[config.mk]
export PLATFORM = ihp-sg13g2
export DESIGN_NAME = rv32i_writeback
export DESIGN_NICKNAME = d
export VERILOG_FILES = /design/src/rtl/rv32i_pkg.sv /design/src/rtl/rv32i_wb_fifo.sv /design/src/rtl/rv32i_writeback.sv
export SDC_FILE = /design/constraint.sdc
export NUM_CORES = 1
export LEC_CHECK = 0
export BUFFER_PORTS_ARGS = -buffer_cell sg13g2_buf_4
export CORE_MARGIN = 17
export CORE_UTILIZATION = 45
export CTS_CLUSTER_SIZE = 8
export DETAILED_ROUTE_END_ITERATION = 10
export HOLD_SLACK_MARGIN = 0.03
export PLACE_DENSITY = 0.78
export SKIP_LAST_GASP = 1
export SYNTH_ARGS = -nofsm -noshare
export SYNTH_HDL_FRONTEND = slang
export SYNTH_HIERARCHICAL = 1
export SYNTH_SLANG_ARGS = --single-unit
[constraint.sdc]
create_clock -name clk -period 3.4 [get_ports clk]
set_input_delay 0.68 -clock clk [delete_from_list [all_inputs] [get_ports clk]]
set_output_delay 0.68 -clock clk [all_outputs]
set_load 0.05 [all_outputs]
[src/rtl/rv32i_pkg.sv]
// rtl/rv32i_pkg.sv - shared rv32i load encodings and writeback FIFO entry layout
package rv32i_pkg;

    typedef enum logic [2:0] {
        F3_LB  = 3'b000,
        F3_LH  = 3'b001,
        F3_LW  = 3'b010,
        F3_LBU = 3'b100,
        F3_LHU = 3'b101
    } load_funct3_e;

    // funct3 kept as raw bits so illegal encodings survive until pop
    typedef struct packed {
        logic [31:0] rdata;
        logic [1:0]  addr_lo;
        logic [2:0]  funct3;
        logic [4:0]  rd;
    } load_entry_t;

    localparam int LOAD_ENTRY_W = $bits(load_entry_t);

endpackage

[src/rtl/rv32i_wb_fifo.sv]
// rtl/rv32i_wb_fifo.sv - load-response FIFO with occupancy count, power-of-two depth
module rv32i_wb_fifo #(
    parameter int DEPTH = 2,
    parameter int WIDTH = 42,
    parameter int CNT_W = $clog2(DEPTH + 1)
) (
    input  logic             clk,
    input  logic             resetn,
    input  logic             push,
    input  logic [WIDTH-1:0] din,
    input  logic             pop,
    output logic [WIDTH-1:0] dout,
    output logic             full,
    output logic             empty,
    output logic [CNT_W-1:0] count
);

    localparam int PTR_W = (DEPTH > 1) ? $clog2(DEPTH) : 1;

    logic [WIDTH-1:0] mem_q [DEPTH];
    logic [WIDTH-1:0] mem_d [DEPTH];
    logic [PTR_W-1:0] wr_ptr_q, wr_ptr_d;
    logic [PTR_W-1:0] rd_ptr_q, rd_ptr_d;
    logic [CNT_W-1:0] count_q, count_d;
    logic             do_push;
    logic             do_pop;

    assign full    = (count_q == CNT_W'(DEPTH));
    assign empty   = (count_q == '0);
    assign count   = count_q;
    assign dout    = mem_q[rd_ptr_q];
    assign do_push = push && !full;
    assign do_pop  = pop && !empty;

    // pointers wrap for free because DEPTH is a power of two
    always_comb begin
        mem_d    = mem_q;
        wr_ptr_d = wr_ptr_q;
        rd_ptr_d = rd_ptr_q;
        count_d  = count_q + CNT_W'(do_push) - CNT_W'(do_pop);
        if (do_push) begin
            mem_d[wr_ptr_q] = din;
            wr_ptr_d        = wr_ptr_q + PTR_W'(1);
        end
        if (do_pop) begin
            rd_ptr_d = rd_ptr_q + PTR_W'(1);
        end
    end

    always_ff @(posedge clk) begin
        mem_q <= mem_d;
        if (!resetn) begin
            wr_ptr_q <= '0;
            rd_ptr_q <= '0;
            count_q  <= '0;
        end else begin
            wr_ptr_q <= wr_ptr_d;
            rd_ptr_q <= rd_ptr_d;
            count_q  <= count_d;
        end
    end

endmodule

[src/rtl/rv32i_writeback.sv]
// rtl/rv32i_writeback.sv - register-file writeback arbiter for ALU results and buffered loads
module rv32i_writeback
    import rv32i_pkg::*;
#(
    parameter int LOAD_FIFO_DEPTH = 2,
    parameter int STARVE_LIMIT    = 4
) (
    input  logic        clk,
    input  logic        reset,
    input  logic        alu_valid,
    output logic        alu_ready,
    input  logic [31:0] alu_data,
    input  logic [4:0]  alu_rd,
    input  logic        load_valid,
    output logic        load_ready,
    input  logic [31:0] load_rdata,
    input  logic [1:0]  load_addr_lo,
    input  logic [2:0]  load_funct3,
    input  logic [4:0]  load_rd,
    output logic [31:0] write_data,
    output logic [4:0]  write_register,
    output logic        write_enable,
    output logic        load_error,
    output logic        wb_busy
);

    localparam int STARVE_W = $clog2(STARVE_LIMIT + 1);
    localparam logic [STARVE_W-1:0] STARVE_MAX = STARVE_W'(STARVE_LIMIT);
    localparam int CNT_W = $clog2(LOAD_FIFO_DEPTH + 1);

    load_entry_t         push_entry;
    load_entry_t         head;
    logic                fifo_full;
    logic                fifo_empty;
    logic [CNT_W-1:0]    fifo_count;
    logic                alu_accept;
    logic                load_pop;
    logic                load_push;

    logic [STARVE_W-1:0] starve_q, starve_d;
    logic [31:0]         write_data_q, write_data_d;
    logic [4:0]          write_register_q, write_register_d;
    logic                write_enable_q, write_enable_d;
    logic                load_error_q, load_error_d;

    logic [7:0]          byte_v;
    logic [15:0]         half_v;
    logic [31:0]         load_fmt;
    logic                load_bad;

    assign push_entry = '{rdata: load_rdata, addr_lo: load_addr_lo,
                          funct3: load_funct3, rd: load_rd};

    assign load_ready = reset && !fifo_full;
    assign load_push  = load_valid && load_ready;

    // head wins by default; ALU takes the slot when FIFO is empty or the load stream has hogged it
    assign alu_ready  = reset && alu_valid && (fifo_empty || starve_q == STARVE_MAX);
    assign alu_accept = alu_ready;
    assign load_pop   = reset && !fifo_empty && !alu_accept;

    rv32i_wb_fifo #(
        .DEPTH (LOAD_FIFO_DEPTH),
        .WIDTH (LOAD_ENTRY_W),
        .CNT_W (CNT_W)
    ) u_fifo (
        .clk    (clk),
        .resetn (reset),
        .push   (load_push),
        .din    (push_entry),
        .pop    (load_pop),
        .dout   (head),
        .full   (fifo_full),
        .empty  (fifo_empty),
        .count  (fifo_count)
    );

    always_comb begin
        case (head.addr_lo)
            2'd0:    byte_v = head.rdata[7:0];
            2'd1:    byte_v = head.rdata[15:8];
            2'd2:    byte_v = head.rdata[23:16];
            default: byte_v = head.rdata[31:24];
        endcase
        half_v   = head.addr_lo[1] ? head.rdata[31:16] : head.rdata[15:0];
        load_fmt = '0;
        load_bad = 1'b0;
        case (load_funct3_e'(head.funct3))
            F3_LB:  load_fmt = {{24{byte_v[7]}}, byte_v};
            F3_LBU: load_fmt = {24'd0, byte_v};
            F3_LH: begin
                load_fmt = {{16{half_v[15]}}, half_v};
                load_bad = head.addr_lo[0];
            end
            F3_LHU: begin
                load_fmt = {16'd0, half_v};
                load_bad = head.addr_lo[0];
            end
            F3_LW: begin
                load_fmt = head.rdata;
                load_bad = (head.addr_lo != 2'd0);
            end
            default: load_bad = 1'b1;
        endcase
    end

    always_comb begin
        starve_d = starve_q;
        if (!alu_valid || alu_accept) begin
            starve_d = '0;
        end else if (load_pop && starve_q != STARVE_MAX) begin
            starve_d = starve_q + STARVE_W'(1);
        end
    end

    // data/register only move on a real write so they hold otherwise
    always_comb begin
        write_enable_d   = 1'b0;
        load_error_d     = 1'b0;
        write_data_d     = write_data_q;
        write_register_d = write_register_q;
        if (alu_accept) begin
            if (alu_rd != 5'd0) begin
                write_enable_d   = 1'b1;
                write_data_d     = alu_data;
                write_register_d = alu_rd;
            end
        end else if (load_pop) begin
            if (load_bad) begin
                load_error_d = 1'b1;
            end else if (head.rd != 5'd0) begin
                write_enable_d   = 1'b1;
                write_data_d     = load_fmt;
                write_register_d = head.rd;
            end
        end
    end

    always_ff @(posedge clk) begin
        if (!reset) begin
            starve_q         <= '0;
            write_enable_q   <= 1'b0;
            load_error_q     <= 1'b0;
            write_data_q     <= '0;
            write_register_q <= '0;
        end else begin
            starve_q         <= starve_d;
            write_enable_q   <= write_enable_d;
            load_error_q     <= load_error_d;
            write_data_q     <= write_data_d;
            write_register_q <= write_register_d;
        end
    end

    assign write_data     = write_data_q;
    assign write_register = write_register_q;
    assign write_enable   = write_enable_q;
    assign load_error     = load_error_q;
    assign wb_busy        = (fifo_count != '0) || write_enable_q;

endmodule
==> summary.md, run 1 <==
| Metric | Value |
|---|---|
| Status | finished with violations |
| Failing checks | max-fanout violations |
| Wire length on Metal3 | around 12 mm |
| Nets | roughly 980 |
| Critical path class | reg -> reg |
| Slew @ Worst Pin | 318 ps |
| Worst Min Path Start | write_data[7]$_SDFFE_PN0P_ |
| CTS tree | built |
| TritonCTS Sinks | 130 |
| Synth Area per Inst | ~21 um2 |
| Final min period | 2170 ps |
| Clk buf depth | 3 |
| Synthesized flop and latch total | 130 |
| Worst hold slack | 289 ps |
| Buf/Inv on CP | 4 |
| Worst-path maximum fanout | 8 |
| Net Sw Frac | 0.214 |
| RSZ-0062 raised after global routing | no |
| Die Y | 197 um |
| Most common cell in the netlist | mux2_1 |
| R2r startpoint | u_fifo/rd_ptr_q$_SDFFE_PN0P_ |
| Mapped Cells | just under 600 |
| Clock transition at path regs | 20 ps |
| DRT Pass-1 Iters | 4 |
| Int Power | 4.40 mW |
| WL Metal4 | 638 um |
| CTS buffer count | 49 |
| Layout fillers | 1252 |
| Clock Latency Late Sink | 370 ps |
| Pwr/cell area | 348 nW/um2 |
| Area fraction of the dominant cell type after synthesis | 0.533 |
| Worst flop-to-flop path endpoint | write_data[18]$_SDFFE_PN0P_ |
| Worst path most repeated cell | buf_1 |
| Reg area | about 6400 um2 |
| Setup crit end kind | register |
| Final setup viols | 0 |
| Post-DP HPWL | 18.9 mm |
| Vias/cell | approximately 5.5 |
| Max-fanout violation count | 1 |
| Die ar. | about 39000 um2 |
| Post_cts resized | 0 |
| Die width | 197 um |
| FF-to-FF setup slack | 1230 ps |
| Total track usage | 0.0830 |
| Final Slew Violations | 0 |
| DP Worst Slack | 1210 ps |
| Max rail drop VDD | 6.65 mV |
| Hold Path Class | reg -> reg |
| Post-CTS setup repair buffer count | 0 |
| Max_slew headroom | 0.873 |
| Post-synth top cells | 151 x mux2_1, 130 x dfrbpq_1, 73 x o21ai_1, 48 x nand2_1, 43 x nand3_1 |
| Sequential area share after synthesis | 0.533 |
| Floorplan row count | 42 |
| Largest delay contributor family on the critical path | buffers and inverters |
| H-tree depth | 5 |
| WP data arrival | 2410 ps |
| Remaining antenna violation count | 0 |
| Main synth FF type | dfrbpq_1 |
| Leakage | 742 nW |
| CTS root buf | buf_8 |
| Slack of the critical path | 1230 ps |
| Vias | 4917 |
| Fraction of power consumed by combinational cells | 0.175 |
| Warnings from Yosys | 4 |
| Largest net degree at the start of global routing | 17 |
| Fmax | 0.460 GHz |
| Main area contributors after synthesis | dfrbpq_1 53%, mux2_1 23%, o21ai_1 5.5%, nand3_1 3.3%, nand2_1 2.9% |
| Syn-to-layout area delta | 34.5% |
| RD Place Congestion | 0.480 |
| Switch Pwr | 1.20 mW |
| Core area | 25800 um2 |
| N_diodes | 0 |
| Sequential power share | 0.476 |
| Worst Setup Start Kind | register |
| WP data required | 3630 ps |
| Final worst path period share | 0.639 |
| Post-route setup TNS | 0 ps |
| Hold Crit Depth | 2 |
| DRC errors left | 0 |
| GR Overflow Total | 0 |
| Slowest cell on the critical path | dfrbpq_1 |
| Final cell utilization of the core | 0.624 |
| Worst path max stage delay | 290 ps |
| R2R depth | 11 |
| Vias in the first global route | 5321 |
| Count of cell types in the netlist | 34 |
| Area occupied by multi-input gates | 4980 um2 |
| Synthesized area | 11900 um2 |
| Hold Path End | write_data[7]$_SDFFE_PN0P_ |
| Initial antenna violation count | 0 |
| Starting DRT DRC Count | 228 |
| # Max-Cap Violations | 0 |
| Hold Violations, Final | 0 |
| Port buffer count | 124 |
| Tapcells | 0 |
| CTS Hold Bufs | 0 |
| Top layer used by detailed routing | Metal4 |
| Starting density of the core | 0.464 |
| Stages on worst setup path | 11 |
| Fraction of final layout cells sized beyond drive strength 1 | 0.203 |
| Synth area leader | dfrbpq_1 |
| DRT Metal2 WL | about 12 mm |
| Routed wire length per instance | 26.7 um |
| Clock power share | 0.349 |
| Worst Skew | 12.9 ps |
| Total wire length | between 20 and 25 mm |
| First-pass GRT wire length | 36.4 mm |
| IO Pins | 125 |
| Worst-path cell chain | buf_1 > mux2_1 > or3_1 > a21oi_1 > or2_1 > a22oi_1 > buf_1 > buf_1 > buf_1 > nand3_1 > o21ai_1 |
## registers in the layout, indices dropped and copies added, names as in the netlist, 2 cells and up
register / cells
u_fifo/mem_q: 84
starve_q: 3
write_data: 32
write_register: 5
u_fifo/count: 2
## placed cells by master, fill, tap and decap left out, types with 2 or more instances in the layout
master,n
mux2_1,151
dfrbpq_1,130
tiehi,130
buf_4,124
o21ai_1,73
buf_1,54
nand2_1,48
nand3_1,43
buf_8,33
buf_16,16
nor2_1,15
a22oi_1,15
a21oi_1,12
inv_1,10
nand2b_1,7
and2_1,5
nor2b_1,3
nor4_1,3
inv_4,2
or3_1,2
a221oi_1,2
nor3_2,2
a21o_1,2
nand4_1,2
mux2_2,2
## power by group through the flow
stage,Combinational (mW),Sequential (mW),Clock (mW)
6_report,0.976,2.67,1.95
5_1_grt,1.06,2.70,2.06
4_1_cts,0.984,2.67,1.98
3_5_place_dp,0.979,2.68,0
3_3_place_gp,0.965,2.67,0
2_1_floorplan,0.581,2.76,0
## area by class of cell
class	count	share of cell area
Clock inverter	2	0.000678
Inverter	10	0.00407
Clock buffer	49	0.0936
Sequential cell	130	0.396
Tie cell	130	0.0587
Multi-Input combinational cell	396	0.310
Timing Repair Buffer	178	0.136
## per-stage QoR
stage | std cells | area, um2 | total power, mW
2_1_floorplan | 708 | 12900 | 3.34
3_5_place_dp | 844 | 14500 | 3.66
6_report | 895 | 16100 | 5.59
5_1_grt | 895 | 16100 | 5.82
4_1_cts | 895 | 16100 | 5.63
3_3_place_gp | 844 | 14500 | 3.64
## kinds of logic (layout without fill, tap and decap cells)
kind of cell           after synthesis  after routing  share of synthesized area
AND/OR/NAND/NOR                    136            136                     0.0978
buffers and inverters               52            239                     0.0489
flip-flops                         130            130                      0.533
AO/OA/AOI/OAI                      105            105                     0.0839
multiplexers                       153            153                      0.233
other                                2            130                    0.00121
XOR/XNOR                             2              2                    0.00243
## worst min-delay path: cells and delay by family (launching register included)
kind               cells  cell delay [ps]
DFF                    1              180
and+or+nand+nor        1               40
AOI/OAI and AO/OA      1               40
## worst max path at each step
stage,from,endpoint,slack (ps)
finish,u_fifo/rd_ptr_q$_SDFFE_PN0P_,write_data[18]$_SDFFE_PN0P_,1230
global placement,reset,u_fifo/mem_q[73]$_DFFE_PP_,1250
global route,u_fifo/rd_ptr_q$_SDFFE_PN0P_,write_data[26]$_SDFFE_PN0P_,1050
detailed placement,reset,u_fifo/mem_q[79]$_DFFE_PP_,1210
floorplan,reset,u_fifo/mem_q[42]$_DFFE_PP_,1160
CTS,u_fifo/rd_ptr_q$_SDFFE_PN0P_,write_data[18]$_SDFFE_PN0P_,1230
## per-layer routing
| metal | up-vias | global-route usage |
|---|---|---|
| Metal3 | 85 | 0.146 |
| Metal1 | 2677 | - |
| Metal4 | 0 | 0.00103 |
| Metal5 | - | 0 |
| Metal2 | 2155 | 0.189 |
Note: power is estimated with default switching activity, not from simulation.
==> inputs of run 2 (changes only) <==
- ABC_AREA: default -> 1
- PLACE_DENSITY: 0.78 -> 0.8
- clock period: 3.4 -> 1.8 ns (I/O delays scaled with it)
==> run 2 against run 1 <==
Net effect: the run still ends with max-fanout violations unresolved; critical path depth grew 2; highest routed layer is now Metal5; largest cell class unchanged; first-iteration DRC count grew 26%; clock power grew 90%; clock skew shrank 4.8 ps; setup slack lost 1100 ps; combinational power grew 120%; synthesized cell count grew 47%.
==> summary.md, run 2 <==
| Metric | Value |
|---|---|
| TritonCTS Sinks | 130 (unchanged) |
| CTS buffer count | 49 (unchanged) |
| Tapcells | 0 (unchanged) |
| First-pass GRT wire length | 42.6 mm (+17%) |
| Hold Path Class | in -> reg |
| Buf/Inv on CP | 4 (unchanged) |
| Post-synthesis xor/xnor area fraction | 0.00231 (-0.000124) |
| Most used routing layer in global routing | Metal2 |
| Clk buf depth | 3 (unchanged) |
| GR Util Metal2 | 0.226 (+0.0371) |
| Sequential power share | 0.474 (-0.002) |
| Worst path most repeated cell | nand2_1 |
| Post-DP HPWL | 21.8 mm (+15%) |
| Slack of the critical path | 133 ps (-1090 ps) |
| Pwr/cell area | 651 nW/um2 (+87%) |
| Die ar. | 40500 um2 (+4.4%) |
| DRC errors left | 0 (unchanged) |
| Reg area | 6370 um2 (unchanged) |
| Total wire length | 27.4 mm (+15%) |
| Post-route setup TNS | 0 ps (unchanged) |
| # Max-Cap Violations | 0 (unchanged) |
| Final setup viols | 0 (unchanged) |
| RSZ-0062 raised after global routing | yes |
| Mapped Cells | 851 (+47%) |
| N_diodes | 0 (unchanged) |
| Compound-cell area share of the yosys netlist | 0.116 (+0.0322) |
| Commonest non-fill, non-tap cell in the layout | nand2_1 |
| Total track usage | 0.0925 (+0.00949) |
| RD Place Congestion | 0.481 (+0.33%) |
| IO Pins | 125 (unchanged) |
| CTS Hold Bufs | 0 (unchanged) |
| Hold Violations, Final | 0 (unchanged) |
| Slowest cell on the critical path | dfrbpq_1 |
| Worst-path cell chain | buf_8 > mux2_1 > nor2_1 > nand2_1 > nand2_1 > nand2_1 > inv_1 > nand2_2 > buf_1 > buf_1 > a21oi_1 > nand2_1 > nand2_1 |
| Grt Metal3 use | 0.152 (+0.00523) |
| Synth area leader | dfrbpq_1 |
| Clock transition at path regs | 20 ps (about the same) |
| Net Sw Frac | 0.238 (+0.0241) |
| Max_slew headroom | 0.910 (+0.0370) |
| Routed wire length per instance | 23.0 um (-14%) |
| Post-route non-filler standard cell count | 1190 (+33%) |
| Slew @ Worst Pin | 225 ps (-92.8 ps) |
| CTS tree | built |
| WP data arrival | 1920 ps (-490 ps) |
| Simple-Gate Fraction of Synth Area | 0.236 (+0.139) |
| Synth Area per Inst | 14.8 um2 (-28%) |
| Post-synth top cells | 243 x nand2_1, 130 x dfrbpq_1, 102 x a21oi_1, 101 x nor2_1, 73 x inv_1 |
| Largest family of logic cells by synthesized area | simple AND/OR/NAND/NOR gates |
| Clock power share | 0.335 (-0.014) |
| Sequential area share after synthesis | 0.506 (-0.0271) |
| Core area | 27100 um2 (+5.1%) |
| CTS root buf | buf_8 |
| Final instance area | 17000 um2 (+5.6%) |
| Area occupied by multi-input gates | 5230 um2 (+5.1%) |
| Clock Latency Late Sink | 370 ps (about the same) |
| Count of cell types in the netlist | 25 (-26%) |
| Die Y | 201 um (+2.2%) |
| Worst Setup Start Kind | register |
| DRT Pass-1 Iters | 5 (+1) |
| Worst Skew | 8.14 ps (-4.78 ps) |
| Failing checks | max-fanout violations |
| Remaining antenna violation count | 0 (unchanged) |
| Inst Count DP | 1139 (+35%) |
| Most frequent cells in the layout | 243 x nand2_1, 130 x dfrbpq_1, 130 x tiehi, 128 x buf_4, 102 x a21oi_1 |
| Largest net degree at the start of global routing | 17 (unchanged) |
| Top reg by flops | u_fifo/mem_q |
| Vias in the first global route | 6570 (+23%) |
| Post_cts resized | 0 (unchanged) |
| DP Worst Slack | 58.9 ps (-1160 ps) |
| Status | finished with violations |
| Fraction of final layout cells sized beyond drive strength 1 | 0.176 (-0.0277) |
| Vias/cell | 5.35 (-2.7%) |
| Max FFs per register | 84 (unchanged) |
| Switch Pwr | 2.62 mW (+120%) |
| Post-CTS setup repair buffer count | 0 (unchanged) |
| WP data required | 2050 ps (-1580 ps) |
| Int Power | 8.41 mW (+91%) |
| GR Overflow Total | 0 (unchanged) |
| Layout fillers | 1371 (+9.5%) |
| Fmax | 0.600 GHz (+30%) |
| Setup crit end kind | register |
| Critical path class | reg -> reg |
| Starting DRT DRC Count | 288 (+26%) |
| Fraction of power consumed by combinational cells | 0.191 (+0.016) |
| Design Power | 11.0 mW (+97%) |
| Global-route Metal4 utilization | 0 (-0.00103) |
| Syn-to-layout area delta | 34.8% |
| Main synth FF type | dfrbpq_1 |
| Port buffer count | 124 (unchanged) |
| Max-fanout violation count | 1 (unchanged) |
| Final worst path period share | 0.926 (+0.287) |
| Warnings from Yosys | 4 (unchanged) |
| Main area contributors after synthesis | dfrbpq_1 51%, nand2_1 14%, a21oi_1 7.4%, mux2_1 6.1%, nor2_1 5.8% |
| Largest delay contributor family on the critical path | simple AND/OR/NAND/NOR gates |
| Floorplan row count | 43 (+2.4%) |
| Cell Area, Placed | 15400 um2 (+6.1%) |
| Worst path max stage delay | 270 ps (-20 ps) |
| Area fraction of the dominant cell type after synthesis | 0.506 (-0.0271) |
| Starting density of the core | 0.465 (+0.00112) |
| Worst-path maximum fanout | 8 (unchanged) |
| Initial antenna violation count | 0 (unchanged) |
| Nets | 1273 (+30%) |
| Die width | 201 um (+2.2%) |
| Final Slew Violations | 0 (unchanged) |
| Synthesized area | 12600 um2 (+5.4%) |
| Leakage | 761 nW (+2.7%) |
| Vias | 6362 (+29%) |
| Max rail drop VDD | 10.2 mV (+53%) |
| Final cell utilization of the core | 0.627 (+0.00314) |
| Synthesized flop and latch total | 130 (unchanged) |
| Multiplexer area fraction after synthesis | 0.0605 (-0.172) |
| Final min period | 1670 ps (-507 ps) |
| Worst hold slack | 172 ps (-117 ps) |
| H-tree depth | 5 (unchanged) |
| Most common cell in the netlist | nand2_1 |
run 2: cell types whose count changed after synthesis, moves of 7 or more:
cell / delta
a21oi_1: +90
nand2_2: +7
o21ai_1: -17
inv_1: +65
nand3_1: -23
a22oi_1: -15
nor2_1: +86
nand2_1: +195
mux2_1: -109
run 2: area by class of cell:
class | instances | share of cell area
tie cells | 130 | 0.0556
repair buffers | 206 | 0.147
clock inverters | 2 | 0.000642
multi-input cells | 598 | 0.308
inverters | 75 | 0.0243
clock buffers | 49 | 0.0886
flip-flops and latches | 130 | 0.375
run 2: final timing paths:
path,to,cells after the start,slack (ps),startpoint
setup / recovery,write_data[22]$_SDFFE_PN0P_,13,130,u_fifo/rd_ptr_q$_SDFFE_PN0P_
hold / removal,u_fifo/mem_q[31]$_DFFE_PP_,3,170,load_rdata[21]
setup reg to reg,write_data[22]$_SDFFE_PN0P_,13,130,u_fifo/rd_ptr_q$_SDFFE_PN0P_
hold reg to reg,starve_q[0]$_SDFFE_PP0P_,1,290,starve_q[0]$_SDFFE_PP0P_
run 2: cell families after synthesis:
| group | count (synthesis) |
|---|---|
| compound gates | 160 |
| xor+xnor | 2 |
| buf+inv | 121 |
| flops | 130 |
| mux | 42 |
| other cells | 2 |
| simple gates | 394 |
run 2: tightest hold or removal path: stages:
cell	delay (ps)
buf_4	60
inv_1	40
a21oi_1	50
run 2: power by group through the flow:
stage                     logic, mW  registers [mW]  clock network, mW
final                          2.11            5.24               3.70
after global routing           2.33            5.30               3.87
after CTS                      2.10            5.24               3.73
after detailed placement       2.07            5.26                  0
after global placement         2.03            5.25                  0
after floorplan                1.12            5.43                  0
run 2: routing by layer:
layer / routed length (um) / vias up
Metal1: - / 3363
Metal2: 13600 / 2830
Metal3: 12600 / 166
Metal4: 1140 / 3
Metal5: 49 / -
==> inputs of run 3 (changes only) <==
- PLACE_DENSITY: 0.8 -> 0.79
- SYNTH_HIERARCHICAL: 1 -> default
==> run 3 against run 2 <==
Net effect: the run still ends with max-fanout violations unresolved; flip-flop and latch count stayed put; core utilization is 1.6 points lower; clock power hardly changed; combinational power is 26% lower; via count is 3.1% higher; sequential share of layout area is 0.54 points lower; critical path depth is 1 higher; critical endpoint is now write_data[2]$_SDFFE_PN0P_; highest routed layer unchanged.
==> summary.md, run 3 <==
| Metric | Value |
|---|---|
| Clock power share | 0.367 (+0.032) |
| Tapcells | 0 (unchanged) |
| Die Y | 204 um (+1.2%) |
| Worst hold slack | 177 ps (+4.93 ps) |
| Vias | 6560 (+3.1%) |
| R2R depth | 14 (+1) |
| Switch Pwr | 2.21 mW (-16%) |
| Max FFs per register | 84 (unchanged) |
| Starting density of the core | 0.460 (-0.00484) |
| TritonCTS Sinks | 130 (unchanged) |
| Post-DP HPWL | 22.2 mm (+2.2%) |
| Vias in the first global route | 6821 (+3.8%) |
| Final min period | 1600 ps (-71.1 ps) |
| Post-synth top cells | 249 x nand2_1, 130 x dfrbpq_1, 79 x nand3_1, 78 x inv_1, 77 x nor2_1 |
| Max rail drop VDD | 8.64 mV (-15%) |
| Main area contributors after synthesis | dfrbpq_1 49%, nand2_1 14%, nand3_1 5.5%, a21oi_1 5.1%, o21ai_1 4.3% |
| Largest net degree at the start of global routing | 17 (unchanged) |
| Starting DRT DRC Count | 301 (+4.5%) |
| CTS Hold Bufs | 0 (unchanged) |
| H-tree depth | 5 (unchanged) |
| Net Sw Frac | 0.220 (-0.0174) |
| Max_slew headroom | 0.884 (-0.0259) |
| DRC errors left | 0 (unchanged) |
| Fraction of final layout cells sized beyond drive strength 1 | 0.173 (-0.00261) |
| Layout fillers | 1517 (+11%) |
| Top reg by flops | u_fifo.mem_q |
| Wire length on Metal3 | 13.2 mm (+4.5%) |
| Final setup viols | 0 (unchanged) |
| First-pass GRT wire length | 43.1 mm (+1.3%) |
| Max-fanout violation count | 1 (unchanged) |
| Slew @ Worst Pin | 290 ps (+65.1 ps) |
| Area fraction of the dominant cell type after synthesis | 0.491 (-0.0148) |
| Synthesized flop and latch total | 130 (unchanged) |
| Most frequent cells in the layout | 249 x nand2_1, 130 x tiehi, 129 x dfrbpq_1, 126 x buf_4, 80 x inv_1 |
| Sequential power share | 0.477 (+0.003) |
| Syn-to-layout area delta | 32.8% |
| CTS buffer count | 49 (unchanged) |
| Warnings from Yosys | 1 (-3) |
| Mapped Cells | 920 (+8.1%) |
| Int Power | 7.84 mW (-6.9%) |
| Worst-path cell chain | inv_8 > buf_1 > nand2_2 > nand2_2 > nor2_1 > nor2_1 > nand2_2 > nand2_2 > nor2_1 > nor2b_2 > buf_2 > buf_1 > nand3_1 > nand2_1 |
| Worst path max stage delay | 230 ps (-40 ps) |
| Critical path class | reg -> reg |
| Worst Setup Start Kind | register |
| Worst path most repeated cell | nand2_2 |
| Clock Latency Late Sink | 370 ps (about the same) |
| Hold Violations, Final | 0 (unchanged) |
| Final Slew Violations | 0 (unchanged) |
| N_diodes | 0 (unchanged) |
| Worst Skew | 9.90 ps (+1.76 ps) |
| Worst flop-to-flop path endpoint | write_data[2]$_SDFFE_PN0P_ |
| Fraction of power consumed by combinational cells | 0.156 (-0.035) |
| R2r startpoint | u_fifo.rd_ptr_q$_SDFFE_PN0P_ |
| RD Place Congestion | 0.486 (+1.0%) |
| Leakage | 802 nW (+5.4%) |
| CTS tree | built |
| Clock transition at path regs | 20 ps (about the same) |
| Top layer used by detailed routing | Metal5 |
| Fmax | 0.627 GHz (+4.5%) |
| CTS root buf | buf_8 |
| Failing checks | max-fanout violations |
| Synthesized area | 13000 um2 (+3.0%) |
| RSZ-0062 raised after global routing | no |
| DRT Pass-1 Iters | 5 (unchanged) |
| Commonest non-fill, non-tap cell in the layout | nand2_1 |
| Most common cell in the netlist | nand2_1 |
| Vias/cell | 5.21 (-2.6%) |
| Floorplan row count | 44 (+2.3%) |
| FF-to-FF setup slack | 200 ps (+70 ps) |
| Hold Path Class | in -> reg |
| Die width | 204 um (+1.2%) |
| GR Overflow Total | 0 (unchanged) |
| Status | finished with violations |
| Crit path to | write_data[2]$_SDFFE_PN0P_ |
| Remaining antenna violation count | 0 (unchanged) |
| Count of cell types in the netlist | 25 (unchanged) |
| Final worst path period share | 0.887 (-0.0395) |
| Nets | 1343 (+5.5%) |
| Main synth FF type | dfrbpq_1 |
| Pwr/cell area | 584 nW/um2 (-10%) |
| WP data required | 2050 ps (about the same) |
| Sequential area share after synthesis | 0.491 (-0.0148) |
| Initial antenna violation count | 0 (unchanged) |
| Crit. Startpoint | u_fifo.rd_ptr_q$_SDFFE_PN0P_ |
| Clk buf depth | 3 (unchanged) |
| WL Metal4 | 802 um (-30%) |
| Routed wire length per instance | 22.0 um (-4.5%) |
| Port buffer count | 124 (unchanged) |
| Post-route setup TNS | 0 ps (unchanged) |
| Total wire length | 27.7 mm (+1.1%) |
| Core area | 28200 um2 (+4.1%) |
| DRT Metal2 WL | 13.7 mm (+0.74%) |
| Worst-path maximum fanout | 8 (unchanged) |
| WP data arrival | 1840 ps (-80 ps) |
| Setup crit end kind | register |
| Slowest cell on the critical path | dfrbpq_2 |
| Total track usage | 0.0900 (-0.00253) |
| Synth area leader | dfrbpq_1 |
| Synth Area per Inst | 14.1 um2 (-4.7%) |
| IO Pins | 125 (unchanged) |
| Die ar. | 41500 um2 (+2.5%) |
| # Max-Cap Violations | 0 (unchanged) |
==> run 3: cell types whose count changed in the layout (fill, tap and decap cells not counted), moves of 6 or more <==
cell | previous run | this run
nand3_1 | 20 | 79
mux2_1 | 42 | 4
nand2b_1 | 9 | 43
nor2b_1 | 3 | 35
a21oi_1 | 102 | 73
nor2_1 | 100 | 77
buf_1 | 61 | 76
nand2_2 | 7 | 17
nand2_1 | 243 | 249
o21ai_1 | 56 | 62
==> run 3: worst min path at each step <==
stage,from,endpoint,slack (ps),depth (start not counted)
2_1_floorplan,starve_q[0]$_SDFFE_PP0P_,starve_q[0]$_SDFFE_PP0P_,240,1
3_3_place_gp,starve_q[0]$_SDFFE_PP0P_,starve_q[0]$_SDFFE_PP0P_,260,1
3_5_place_dp,starve_q[0]$_SDFFE_PP0P_,starve_q[0]$_SDFFE_PP0P_,260,1
4_1_cts,reset,u_fifo.count[0]$_SDFF_PN0_,130,3
5_1_grt,load_rd[3],u_fifo.mem_q[3]$_DFFE_PP_,140,3
6_report,reset,u_fifo.count[0]$_SDFF_PN0_,180,3
==> run 3: cells by family after synthesis <==
kind of cell | share of synthesized area
xor gates and xnor gates | 0.00112
DFF | 0.491
and+or+nand+nor | 0.313
buffers and inverters | 0.0937
other | 0.000560
muxes | 0.00560
AOI/OAI and AO/OA | 0.0953
==> run 3: layer usage <==
metal / vias to the layer above / track usage
Metal2: 2874 / 0.209
Metal5: - / 0
Metal4: 2 / 0.000641
Metal1: 3550 / -
Metal3: 134 / 0.155
==> run 3: critical path, delay by kind of cell (launching register included) <==
family	cells	cell delay (ps)
simple gates	10	710
flops	1	230
buf+inv	4	530
==> run 3: stage by stage <==
stage	power [mW]	cell area (um2)	instances	util	setup WS (ps)
3_3_place_gp	6.33	15700	1207	0.557	166
4_1_cts	10.1	17200	1259	0.611	42.4
6_report	10.1	17200	1260	0.611	204
5_1_grt	10.4	17200	1260	0.611	65.8
2_1_floorplan	5.83	13900	1049	-	221
3_5_place_dp	6.38	15700	1208	0.557	71.6
==> run 3: power by group through the flow <==
stage          logic [mW]  registers, mW  clock network (mW)
2_1_floorplan       0.889           4.94                   0
3_3_place_gp         1.51           4.82                   0
3_5_place_dp         1.55           4.82                   0
4_1_cts              1.57           4.81                3.71
5_1_grt              1.74           4.84                3.86
6_report             1.57           4.80                3.68
==> run 3: cell type report <==
type,instances,area (um2),area share
sequential,130,6370,0.370
multi-input combinational,648,5380,0.312
timing repair buffer,222,2580,0.150
clock buffer,49,1500,0.0873
tie,130,943,0.0548
inverter,79,443,0.0257
clock inverter,2,10.9,0.000632
==> run 3: what timing repair did <==
action	CTS	global route
setup endpoints to repair	0	21
setup buffers	0	1
gates resized for setup	0	6
endpoints found under the hold margin	0	0
